## src/rtl/uv_intc_apb.sv

```systemverilog
// rtl/uv_intc_apb.sv - interrupt collector with APB register port
// Synchronises source lines, latches level/edge pending bits, masks, combines and claims by priority.
module uv_intc_apb #(
    parameter int ALEN       = 12,
    parameter int DLEN       = 32,
    parameter int MLEN       = DLEN / 8,
    parameter int SRC_NUM    = 8,
    parameter int SYNC_STAGE = 2
) (
    input  logic                clk,
    input  logic                rst_n,
    input  logic                intc_psel,
    input  logic                intc_penable,
    input  logic [2:0]          intc_pprot,
    input  logic [ALEN-1:0]     intc_paddr,
    input  logic [MLEN-1:0]     intc_pstrb,
    input  logic                intc_pwrite,
    input  logic [DLEN-1:0]     intc_pwdata,
    output logic [DLEN-1:0]     intc_prdata,
    output logic                intc_pready,
    output logic                intc_pslverr,
    input  logic [SRC_NUM-1:0]  src_in,
    output logic                intc_irq
);

    localparam int IW = ALEN - 2;

    logic [SRC_NUM-1:0] sync_q [SYNC_STAGE];
    logic [SRC_NUM-1:0] src_s, src_p_q;
    logic [SRC_NUM-1:0] en_q, en_d, type_q, type_d, edge_q, edge_d;
    logic [SRC_NUM-1:0] pend, act, wmask, w1c, claim_oh, claim_clr;
    logic [4:0]         claim_val;
    logic [IW-1:0]      widx;
    logic               setup, bad, irq_q;
    logic [DLEN-1:0]    rdata, prdata_q;
    logic               pready_q, pslverr_q;
    logic               unused_bits;

    assign unused_bits = ^{intc_pprot, intc_paddr[1:0], intc_pwdata, intc_pstrb};

    assign src_s = sync_q[SYNC_STAGE-1];
    assign setup = intc_psel & ~intc_penable;
    assign widx  = intc_paddr[ALEN-1:2];
    assign bad   = widx > IW'(3);

    // Level sources read the synchronised line directly; edge sources use the latched bit.
    assign pend = (type_q & edge_q) | (~type_q & src_s);
    assign act  = pend & en_q;

    always_comb begin
        wmask     = '0;
        claim_val = '0;
        claim_oh  = '0;
        for (int i = 0; i < SRC_NUM; i++) begin
            wmask[i] = intc_pstrb[i/8];
        end
        for (int i = SRC_NUM - 1; i >= 0; i--) begin
            if (act[i]) begin
                claim_val   = 5'(i + 1);
                claim_oh    = '0;
                claim_oh[i] = 1'b1;
            end
        end
    end

    always_comb begin
        en_d      = en_q;
        type_d    = type_q;
        w1c       = '0;
        claim_clr = '0;
        rdata     = '0;
        if (setup && intc_pwrite) begin
            if (widx == IW'(0)) en_d   = (en_q & ~wmask) | (intc_pwdata[SRC_NUM-1:0] & wmask);
            if (widx == IW'(1)) type_d = (type_q & ~wmask) | (intc_pwdata[SRC_NUM-1:0] & wmask);
            if (widx == IW'(2)) w1c    = intc_pwdata[SRC_NUM-1:0] & wmask;
        end
        if (setup && !intc_pwrite && widx == IW'(3)) claim_clr = claim_oh;
        case (widx)
            IW'(0):  rdata = DLEN'(en_q);
            IW'(1):  rdata = DLEN'(type_q);
            IW'(2):  rdata = DLEN'(pend);
            IW'(3):  rdata = DLEN'(claim_val);
            default: rdata = '0;
        endcase
        // A new rising edge in the same cycle as a clear keeps the bit set.
        edge_d = type_q & ((edge_q & ~(w1c | claim_clr)) | (src_s & ~src_p_q));
    end

    always_ff @(posedge clk or negedge rst_n) begin
        if (!rst_n) begin
            for (int i = 0; i < SYNC_STAGE; i++) sync_q[i] <= '0;
            src_p_q   <= '0;
            en_q      <= '0;
            type_q    <= '0;
            edge_q    <= '0;
            irq_q     <= 1'b0;
            prdata_q  <= '0;
            pready_q  <= 1'b0;
            pslverr_q <= 1'b0;
        end else begin
            sync_q[0] <= src_in;
            for (int i = 1; i < SYNC_STAGE; i++) sync_q[i] <= sync_q[i-1];
            src_p_q   <= src_s;
            en_q      <= en_d;
            type_q    <= type_d;
            edge_q    <= edge_d;
            irq_q     <= |act;
            pready_q  <= setup;
            pslverr_q <= setup & bad;
            if (setup && !intc_pwrite) prdata_q <= rdata;
        end
    end

    assign intc_prdata  = prdata_q;
    assign intc_pready  = pready_q;
    assign intc_pslverr = pslverr_q;
    assign intc_irq     = irq_q;

endmodule

```

## config.mk

```make
export PLATFORM = asap7
export DESIGN_NAME = uv_intc_apb
export DESIGN_NICKNAME = d
export VERILOG_FILES = /design/src/rtl/uv_intc_apb.sv
export SDC_FILE = /design/constraint.sdc
export NUM_CORES = 1
export LEC_CHECK = 0
export BUFFER_PORTS_ARGS = -buffer_cell BUFx2_ASAP7_75t_R
export CELL_PAD_IN_SITES_DETAIL_PLACEMENT = 1
export CELL_PAD_IN_SITES_GLOBAL_PLACEMENT = 1
export CORE_UTILIZATION = 30
export CORNER = BC
export CTS_BUF_LIST = BUFx2_ASAP7_75t_R
export CTS_CLUSTER_SIZE = 25
export DETAILED_ROUTE_END_ITERATION = 16
export GPL_TIMING_DRIVEN = 0
export PLACE_DENSITY = 0.64
export SLEW_MARGIN = 15
export SYNTH_ARGS = -nofsm -noshare
export SYNTH_HDL_FRONTEND = slang
export SYNTH_SLANG_ARGS = --single-unit
```

## constraint.sdc

```tcl
# times in ps, capacitances in fF
create_clock -name clk -period 240 [get_ports clk]
set_input_delay 24 -clock clk [delete_from_list [all_inputs] [get_ports clk]]
set_output_delay 24 -clock clk [all_outputs]
set_load 2 [all_outputs]
```

==> results of run 1 <==
cells by family (layout without fill, tap and decap cells):
group | Yosys count | count (layout) | share of synthesized area [%]
DFF | 59 | 59 | 51.63
other | 2 | 83 | 0.2020
and+or+nand+nor | 74 | 74 | 15.79
AOI/OAI and AO/OA | 75 | 75 | 22.28
buffers and inverters | 75 | 174 | 10.10
Yosys cell counts (2+ instances only):
cell type    instances  area [um^2]
AO21x1              13        1.137
OR2x2                7       0.6124
OAI21x1              3       0.3499
NAND2x1             19        1.662
OR4x2                2       0.2333
BUFx4f               3       0.3499
INVx1               45        1.968
OA21x2              17        1.735
OA22x2               5       0.7290
AOI22x1              3       0.4374
NOR2x1               9       0.7873
AOI211x1            12        2.100
OA211x2              5       0.5832
DFFASRHQNx1         59        22.37
OA222x2              3       0.5249
AND2x2              11       0.9623
BUFx2               25        1.823
OR5x1                3       0.3499
AND3x1               3       0.2624
AOI21x1              2       0.2333
OR4x1               10        1.021
OR3x1                9       0.7873
AO32x1               5       0.5832
critical path, stage by stage, from the launching register on:
cell	delay (ps)
DFFASRHQNx1	56
INVx1	20
AOI211x1	37
OR3x1	45
OR5x1	35
AO32x1	23
stage by stage:
step / instances / worst slack [ps]
global placement: 496 / 13.80
detailed placement: 496 / 12.23
finish: 553 / 14.83
global route: 553 / 7.133
CTS: 548 / 15.36
floorplan: 366 / 43.37
sequential cells by signal, indices dropped and copies added, names as in the netlist, 8 cells and up:
signal	cells
edge_q	8
en_q	8
intc_prdata	8
src_p_q	8
src_s	8
sync_q	8
type_q	8
path summary, 6_finish.rpt:
check | start | endpoint | slack, ps | cells past startpoint
max | type_q[0]$_DFFE_PN0P_ | edge_q[4]$_DFF_PN0_ | 15 | 5
min | intc_pwdata[1] | en_q[1]$_DFFE_PN0P_ | 5 | 3
max reg2reg | type_q[0]$_DFFE_PN0P_ | edge_q[4]$_DFF_PN0_ | 15 | 5
min reg2reg | sync_q[8]$_DFF_PN0_ | src_s[0]$_DFF_PN0_ | 29 | 1
max in group asynchronous | rst_n | edge_q[1]$_DFF_PN0_ | 184 | 1
min in group asynchronous | rst_n | sync_q[11]$_DFF_PN0_ | 18 | 1
metal layers:
layer | vias to the layer above | GRT usage [%]
M6 | 0 | 0
M2 | 1762 | 13.64
M1 | 1226 | -
M7 | - | 0
M3 | 141 | 12.44
M4 | 43 | 2.683
M5 | 0 | 2.313
power groups by stage:
stage / Combinational [W] / Sequential [W] / Clock (W)
2_1_floorplan: 0.0000510 / 0.000325 / 0
3_3_place_gp: 0.0000815 / 0.000327 / 0
3_5_place_dp: 0.0000823 / 0.000327 / 0
4_1_cts: 0.0000950 / 0.000318 / 0.000210
5_1_grt: 0.000104 / 0.000319 / 0.000223
6_report: 0.0000973 / 0.000318 / 0.000203
cell type report:
cell class | count | area share, %
flip-flops and latches | 59 | 39.53
multi-input cells | 149 | 29.14
repair buffers | 83 | 10.69
tie cells | 83 | 6.416
well taps | 88 | 4.535
plain buffers | 30 | 4.251
inverters | 45 | 3.478
clock buffers | 9 | 1.159
clock inverters | 7 | 0.7988
timing repair:
| action | in CTS | in global routing |
|---|---|---|
| endpoints found under the setup margin | 0 | 0 |
| endpoints found under the hold margin | 30 | 8 |
| hold buffers | 36 | 5 |
==> results.sh, run 1 <==
export IMPL_m2Wirelength_um=384
export IMPL_mostFrequentLayoutCells="117 x BUFx2, 59 x DFFASRHQNx1, 59 x TIEHIx1"
export IMPL_result_of_the_run="finished clean"
export IMPL_element_type_at_the_critical_path_start="flop"
export IMPL_worst_clock_skew_ps=4.097
export IMPL_p_seq_share_pct=51.4
export IMPL_static_leakage_power_nw=28.60
export IMPL_cell_internal_pwr_w=0.0004147
export IMPL_placement_io_buffers=42
export IMPL_tightest_slew_ps=200.9
export IMPL_power_dissipated_by_switching_net_loads_w=0.0002029
export IMPL_detailedRoute_firstPassIterationCount=3
export IMPL_num_antenna_cells=0
export IMPL_power_ir_vdd_worst_mv=2.183
export IMPL_track_usage_pct=6.342
export IMPL_final_max_slew_violation_count=0
export IMPL_m3_wire_len_um=477
export IMPL_top_level_port_count=99
export IMPL_synth_lib_cells_used_distinct=35
export IMPL_routed_wl_m4_um=72
export IMPL_pwr_share_clk_pct=32.8
export IMPL_postSynth_topFlopCell="DFFASRHQNx1"
export IMPL_route_final_wire_length_um=970
export IMPL_floorplan_die_height_um=14.02
export IMPL_swShare_pct=32.86
export IMPL_synth_ff_latch_count=59
export IMPL_cts_h_tree_depth=3
export IMPL_drt_initial_drc_count=49
export IMPL_layout_commonest_cell="BUFx2"
export IMPL_p_comb_share_pct=15.8
export IMPL_seqCellArea_um2=22.37
export IMPL_tritoncts="built"
export IMPL_grt_pass1_vias=3090
export IMPL_route_vias_total=3172
export IMPL_finalSetupViolations=0
export IMPL_multi_input_comb_area_um2=16.49
export IMPL_fin_worst_hold_slack_ps=4.864
export IMPL_post_dp_cell_area_um2=52.49
export IMPL_power_total_w=0.0006176
export IMPL_clock_fmax_mhz=4441
export IMPL_clock_sinks=59
export IMPL_gpl_final_weighted_congestion=0.5650
export IMPL_critical_path_required_ps=281
export IMPL_die_w_um=14.02
export IMPL_via_per_inst=5.736
export IMPL_maximum_number_of_pins_on_one_net_before_global_route_repair=60
export IMPL_final_period_minus_worst_setup_slack_ps=225.2
export IMPL_postRouteAntennaNets=0
export IMPL_setup_cp_type="flop to flop"
export IMPL_tritoncts_num_buffers=9
export IMPL_floorplan_core_area_um2=142.4
export IMPL_site_row_count=44
export IMPL_drive_above_1_share_pct=39.35
export IMPL_final_cell_utilization_of_the_core_pct=39.73
export IMPL_cts_repair_timing_setup_buffer_count=0
export IMPL_grt_setup_unrepaired="no"
export IMPL_post_cts_resized_instances=0
export IMPL_die_area_um2=196.4
export IMPL_path_clk_slew_ps=24
export IMPL_final_nets=524
export IMPL_drc_errors=0
export IMPL_setup_worst_path_end_class="flop"
export IMPL_synth_yosys_warnings=1
export IMPL_ratio_of_total_power_to_cell_area_mw_per_mm2=10910
export IMPL_relative_slew_margins_pct=37.23
export IMPL_dp_hpwl_um=696.8
export IMPL_synthesis_instances=285
export IMPL_fin_setup_tns_ps=0
export IMPL_path_max_fanout=6
export IMPL_synthesis_area_um2=43.32
export IMPL_gr_total_overflow=0
export IMPL_hp_class="input port to flop"
export IMPL_layout_cell_area_non_filler_um2=56.59
export IMPL_fin_crit_sh_pct=93.82
export IMPL_cap_viol_max_count=0
export IMPL_first_pass_grt_wire_length_um=1535
export IMPL_clockBufferDepth=2
export IMPL_layout_filler_cells=929
export IMPL_initial_core_util_pct=30.42
export IMPL_arrival_ps=266
export IMPL_ctsRootBufferMaster="BUFx2"
export IMPL_hold_viol=0
export IMPL_synthArstFlopShare_pct=100.0
export IMPL_area_growth_synth_to_final_pct=30.63
export IMPL_routed_wire_length_per_instance_um=1.754
export IMPL_synthesis_area_per_instance_um2=0.1520
export IMPL_highest_signal_layer="M5"
export IMPL_share_of_synthesized_area_occupied_by_flip_flops_and_latches_pct=51.63
export IMPL_clock_latency_ps=46
Power figures use the tool's default switching activity.
==> run 2: changes to the inputs <==
--- a/config.mk
+++ b/config.mk
@@ -6,7 +6,7 @@
 export NUM_CORES = 1
 export LEC_CHECK = 0
 export BUFFER_PORTS_ARGS = -buffer_cell BUFx2_ASAP7_75t_R
-export CELL_PAD_IN_SITES_DETAIL_PLACEMENT = 1
+export CELL_PAD_IN_SITES_DETAIL_PLACEMENT = 0
 export CELL_PAD_IN_SITES_GLOBAL_PLACEMENT = 1
 export CORE_UTILIZATION = 30
 export CORNER = BC
==> run 2 against run 1 <==
Global-route usage shrank 0.26 points. Die area is the same. Sequential share of layout area grew 0.22 points. Largest cell class unchanged. Highest routed layer unchanged.
==> results.sh, run 2 (synthesized netlist as in run 1, its figures left out) <==
export IMPL_routed_wire_length_per_instance_um=1.687
export IMPL_placement_io_buffers=42
export IMPL_layout_filler_cells=792
export IMPL_path_max_fanout=6
export IMPL_fin_crit_sh_pct=94.22
export IMPL_tritoncts_num_buffers=9
export IMPL_final_setup_worst_slack_ps=13.87
export IMPL_finalSetupViolations=0
export IMPL_first_pass_grt_wire_length_um=1459
export IMPL_relative_slew_margins_pct=35.72
export IMPL_grt_setup_unrepaired="no"
export IMPL_cap_viol_max_count=0
export IMPL_via_per_inst=5.709
export IMPL_die_w_um=14.02
export IMPL_setup_cp_type="flop to flop"
export IMPL_site_row_count=44
export IMPL_ff2ff_setup_slack_ps=14
export IMPL_worst_clock_skew_ps=3.744
export IMPL_worst_r2r_endpoint="edge_q[4]$_DFF_PN0_"
export IMPL_ctsRootBufferMaster="BUFx2"
export IMPL_floorplan_core_area_um2=142.4
export IMPL_worst_path_max_delay_cell="DFFASRHQNx1"
export IMPL_post_cts_resized_instances=0
export IMPL_critical_path_depth=5
export IMPL_cp_slowest_stage_delay_ps=56
export IMPL_track_usage_pct=6.079
export IMPL_fin_setup_tns_ps=0
export IMPL_place_worst_setup_slack_ps=12.74
export IMPL_result_of_the_run="finished clean"
export IMPL_route_final_wire_length_um=926
export IMPL_clock_sinks=59
export IMPL_critical_path_cell_chain="INVx1 > AOI211x1 > OR3x1 > OR5x1 > AO32x1"
export IMPL_drc_errors=0
export IMPL_postRouteAntennaNets=0
export IMPL_static_leakage_power_nw=28.40
export IMPL_tritoncts="built"
export IMPL_grt_pass1_vias=2867
export IMPL_clockBufferDepth=2
export IMPL_power_total_w=0.0006124
export IMPL_setup_worst_path_end="edge_q[4]$_DFF_PN0_"
export IMPL_hold_viol=0
export IMPL_cts_h_tree_depth=3
export IMPL_clock_fmax_mhz=4422
export IMPL_drt_initial_drc_count=91
export IMPL_initial_core_util_pct=30.42
export IMPL_layout_commonest_cell="BUFx2"
export IMPL_final_cell_count_no_fill=549
export IMPL_top_level_port_count=99
export IMPL_tightest_slew_ps=205.7
export IMPL_detailedRoute_firstPassIterationCount=4
export IMPL_maximum_number_of_pins_on_one_net_before_global_route_repair=60
export IMPL_die_area_um2=196.4
export IMPL_cp_num_buf_inv=1
export IMPL_setup_worst_path_end_class="flop"
export IMPL_dp_hpwl_um=658.4
export IMPL_critical_path_top_delay_family="simple AND/OR/NAND/NOR gates"
export IMPL_launching_element_of_the_worst_setup_path="type_q[0]$_DFFE_PN0P_"
export IMPL_route_vias_total=3134
export IMPL_clock_latency_ps=45
export IMPL_gpl_final_weighted_congestion=0.5650
export IMPL_final_nets=520
export IMPL_ff2ff_path_depth=5
export IMPL_power_ir_vdd_worst_mv=2.090
export IMPL_final_max_slew_violation_count=0
export IMPL_numPlacedInstances=496
export IMPL_floorplan_die_height_um=14.02
export IMPL_mostFrequentLayoutCells="115 x BUFx2, 59 x DFFASRHQNx1, 59 x TIEHIx1"
export IMPL_final_period_minus_worst_setup_slack_ps=226.1
export IMPL_num_antenna_cells=0
export IMPL_arrival_ps=268
export IMPL_critical_path_required_ps=282
export IMPL_final_cell_utilization_of_the_core_pct=39.52
export IMPL_hp_class="input port to flop"
export IMPL_drive_above_1_share_pct=38.83
export IMPL_gr_total_overflow=0
export IMPL_reg2reg_from="type_q[0]$_DFFE_PN0P_"
export IMPL_element_type_at_the_critical_path_start="flop"
export IMPL_hp_start="intc_pwdata[3]"
export IMPL_ratio_of_total_power_to_cell_area_mw_per_mm2=10880
export IMPL_area_growth_synth_to_final_pct=29.92
export IMPL_path_clk_slew_ps=21
run 2: changes by cell type in the layout (fill, tap and decap cells not counted), sizes merged:
cell / change
INV: -2
BUF: -2
run 2: worst register-to-register path, delay by kind of cell (launching register included):
kind                   cells  stage delay, ps
and+or+nand+nor            2              84
buffers and inverters      1              21
DFF                        1              56
AOI/OAI and AO/OA          2              61
run 2: metal layers:
metal	wire, um	track usage, %	up-vias
M5	38	2.716	0
M6	0	0	0
M7	0	0	-
M4	76	2.297	46
M1	-	-	1218
M3	432	10.92	147
M2	379	14.08	1723
run 2: metrics by stage:
stage / hold slack (ps) / cell area [um^2]
3_5_place_dp: 25.11 / 52.49
5_1_grt: 0.4712 / 56.28
2_1_floorplan: 7.097 / 46.86
6_report: 5.874 / 56.28
3_3_place_gp: 25.04 / 52.49
4_1_cts: 0.002012 / 56.06
run 2: how the worst min path moves through the flow:
stage | end | slack (ps) | cells past startpoint
floorplan | edge_q[0]$_DFF_PN0_ | 7 | 0
global placement | sync_q[13]$_DFF_PN0_ | 25 | 1
detailed placement | sync_q[13]$_DFF_PN0_ | 25 | 1
CTS | intc_prdata[0]$_DFFE_PN0P_ | 0.002 | 3
global route | en_q[6]$_DFFE_PN0P_ | 0.5 | 3
finish | type_q[3]$_DFFE_PN0P_ | 6 | 3
run 2: layout make-up:
| cell class | instances | area, um^2 | area share, % |
|---|---|---|---|
| flip-flops and latches | 59 | 22.37 | 39.74 |
| multi-input cells | 149 | 16.49 | 29.30 |
| repair buffers | 79 | 5.759 | 10.23 |
| tie cells | 83 | 3.630 | 6.451 |
| well taps | 88 | 2.566 | 4.560 |
| plain buffers | 30 | 2.406 | 4.275 |
| inverters | 45 | 1.968 | 3.497 |
| clock buffers | 11 | 0.8019 | 1.425 |
| clock inverters | 5 | 0.2916 | 0.5181 |
run 2: timing repair:
item                                    CTS  global route
setup buffers                             0             0
hold endpoints to repair                 27             4
endpoints found under the setup margin    0             0
hold buffers                             34             3
run 2: report_power, final:
| part | internal (W) | switching (W) |
|---|---|---|
| Sequential | 0.000310 | 0.00000803 |
| Clock | 0.0000666 | 0.000133 |
| Combinational | 0.0000432 | 0.0000522 |
| Total | 0.000419 | 0.000193 |
==> run 3: changes to the inputs <==
--- a/config.mk
+++ b/config.mk
@@ -15,6 +15,7 @@
 export DETAILED_ROUTE_END_ITERATION = 16
 export GPL_TIMING_DRIVEN = 0
 export PLACE_DENSITY = 0.64
+export RECOVER_POWER = 100
 export SLEW_MARGIN = 15
 export SYNTH_ARGS = -nofsm -noshare
 export SYNTH_HDL_FRONTEND = slang
==> run 3 against run 2 <==
Global-route usage unchanged. Sequential share of layout area increased by 0.18 points. Non-clock buffer count unchanged. Die area unchanged. Sequential cell count unchanged. Clock skew about the same. Cell count unchanged. Sequential power about the same. Count of clock-buffer cells in the layout unchanged. Critical path depth unchanged. Register-to-register slack got worse by 2 ps. Worst hold slack got worse by 0.15 ps. Critical endpoint unchanged.
==> results.sh, run 3 (synthesized netlist as in run 1, its figures left out) <==
export IMPL_track_usage_pct=6.079
export IMPL_postRouteAntennaNets=0
export IMPL_gr_total_overflow=0
export IMPL_tritoncts="built"
export IMPL_site_row_count=44
export IMPL_maximum_number_of_pins_on_one_net_before_global_route_repair=60
export IMPL_power_ir_vdd_worst_mv=2.090
export IMPL_clockBufferDepth=2
export IMPL_tritoncts_num_buffers=9
export IMPL_die_area_um2=196.4
export IMPL_layout_commonest_cell="BUFx2"
export IMPL_final_max_slew_violation_count=0
export IMPL_final_nets=520
export IMPL_final_cell_utilization_of_the_core_pct=39.34
export IMPL_numPlacedInstances=496
export IMPL_gpl_final_weighted_congestion=0.5650
export IMPL_die_w_um=14.02
export IMPL_ff2ff_path_depth=5
export IMPL_floorplan_core_area_um2=142.4
export IMPL_dp_hpwl_um=658.4
export IMPL_drc_errors=0
export IMPL_element_type_at_the_critical_path_start="flop"
export IMPL_path_max_fanout=6
export IMPL_critical_path_required_ps=282
export IMPL_setup_worst_path_end_class="flop"
export IMPL_route_final_wire_length_um=928
export IMPL_drive_above_1_share_pct=38.39
export IMPL_arrival_ps=269
export IMPL_detailedRoute_firstPassIterationCount=3
export IMPL_floorplan_die_height_um=14.02
export IMPL_initial_core_util_pct=30.42
export IMPL_fin_setup_tns_ps=0
export IMPL_ratio_of_total_power_to_cell_area_mw_per_mm2=10950
export IMPL_grt_setup_unrepaired="no"
export IMPL_drt_initial_drc_count=82
export IMPL_num_antenna_cells=0
export IMPL_post_cts_resized_instances=0
export IMPL_tightest_slew_ps=202.8
export IMPL_path_clk_slew_ps=22
export IMPL_power_total_w=0.0006133
export IMPL_fin_crit_sh_pct=94.91
export IMPL_cap_viol_max_count=0
export IMPL_final_period_minus_worst_setup_slack_ps=227.8
export IMPL_clock_sinks=59
export IMPL_route_vias_total=3131
export IMPL_final_cell_count_no_fill=549
export IMPL_ctsRootBufferMaster="BUFx2"
export IMPL_finalSetupViolations=0
export IMPL_top_level_port_count=99
export IMPL_hold_viol=0
export IMPL_worst_clock_skew_ps=3.711
export IMPL_result_of_the_run="finished clean"
export IMPL_layout_filler_cells=794
export IMPL_mostFrequentLayoutCells="120 x BUFx2, 59 x DFFASRHQNx1, 59 x TIEHIx1"
export IMPL_clock_latency_ps=45
export IMPL_static_leakage_power_nw=27.73
export IMPL_clock_fmax_mhz=4390
export IMPL_placement_io_buffers=42
export IMPL_setup_cp_type="flop to flop"
export IMPL_hp_class="input port to flop"
export IMPL_first_pass_grt_wire_length_um=1459
export IMPL_grt_pass1_vias=2867
export IMPL_routed_wire_length_per_instance_um=1.690
export IMPL_hold_path_cell_count=3
export IMPL_relative_slew_margins_pct=36.64
export IMPL_cts_h_tree_depth=3
export IMPL_via_per_inst=5.703
export IMPL_area_growth_synth_to_final_pct=29.35
-- run 3: cell count changes in the layout (fill, tap and decap cells not counted) --
cell	change
BUFx2	+5
BUFx3	-1
BUFx4f	-3
BUFx6f	-1
OR4x1	+2
OR4x2	-2
-- run 3: final timing paths --
| kind | start | endpoint | slack [ps] |
|---|---|---|---|
| setup / recovery | type_q[0]$_DFFE_PN0P_ | edge_q[4]$_DFF_PN0_ | 12 |
| hold / removal | intc_pwdata[1] | en_q[1]$_DFFE_PN0P_ | 6 |
| hold reg to reg | sync_q[13]$_DFF_PN0_ | src_s[5]$_DFF_PN0_ | 29 |
| setup reg to reg | type_q[0]$_DFFE_PN0P_ | edge_q[4]$_DFF_PN0_ | 12 |
| min in group asynchronous | rst_n | sync_q[10]$_DFF_PN0_ | 13 |
| max in group asynchronous | rst_n | intc_prdata[0]$_DFFE_PN0P_ | 186 |
-- run 3: where the power goes --
part | internal (W) | leakage [nW] | switching (W)
sequential | 0.000309 | 7.17 | 0.00000805
combinational | 0.0000432 | 19.9 | 0.0000522
clock | 0.0000666 | 0.641 | 0.000134
-- run 3: cell type report --
class	count	area (um^2)	share of cell area, %
clock buffers	11	0.8019	1.431
flip-flops and latches	59	22.37	39.92
plain buffers	30	2.187	3.903
tie cells	83	3.630	6.479
clock inverters	5	0.2916	0.5204
multi-input cells	149	16.46	29.38
well taps	88	2.566	4.580
inverters	45	1.968	3.513
repair buffers	79	5.759	10.28
-- run 3: metrics by stage --
| step | setup slack, ps | area [um^2] | hold slack, ps |
|---|---|---|---|
| global route | 8.552 | 56.03 | 0.4714 |
| detailed placement | 12.74 | 52.49 | 25.11 |
| CTS | 15.70 | 56.06 | 0.002012 |
| finish | 12.21 | 56.03 | 5.721 |
| global placement | 13.80 | 52.49 | 25.04 |
| floorplan | 43.37 | 46.86 | 7.097 |
-- run 3: routing by layer --
metal	vias to the layer above	routed length, um	share of wire, %	global-route usage, %
M1	1218	-	-	-
M2	1725	383	41	14.08
M3	142	432	47	10.92
M4	46	74	8.0	2.297
M5	0	38	4.1	2.716
M6	0	0	0	0
M7	-	0	0	0
-- run 3: worst max-delay path: stages, from the launching register on --
cell and delay [ps]:
DFFASRHQNx1 56, INVx1 21, AOI211x1 38, OR3x1 46, OR5x1 37, AO32x1 24
-- run 3: timing repair --
action	CTS	global route
hold endpoints to repair	27	4
endpoints found under the setup margin	0	0
hold buffers	34	3
setup buffers	0	0
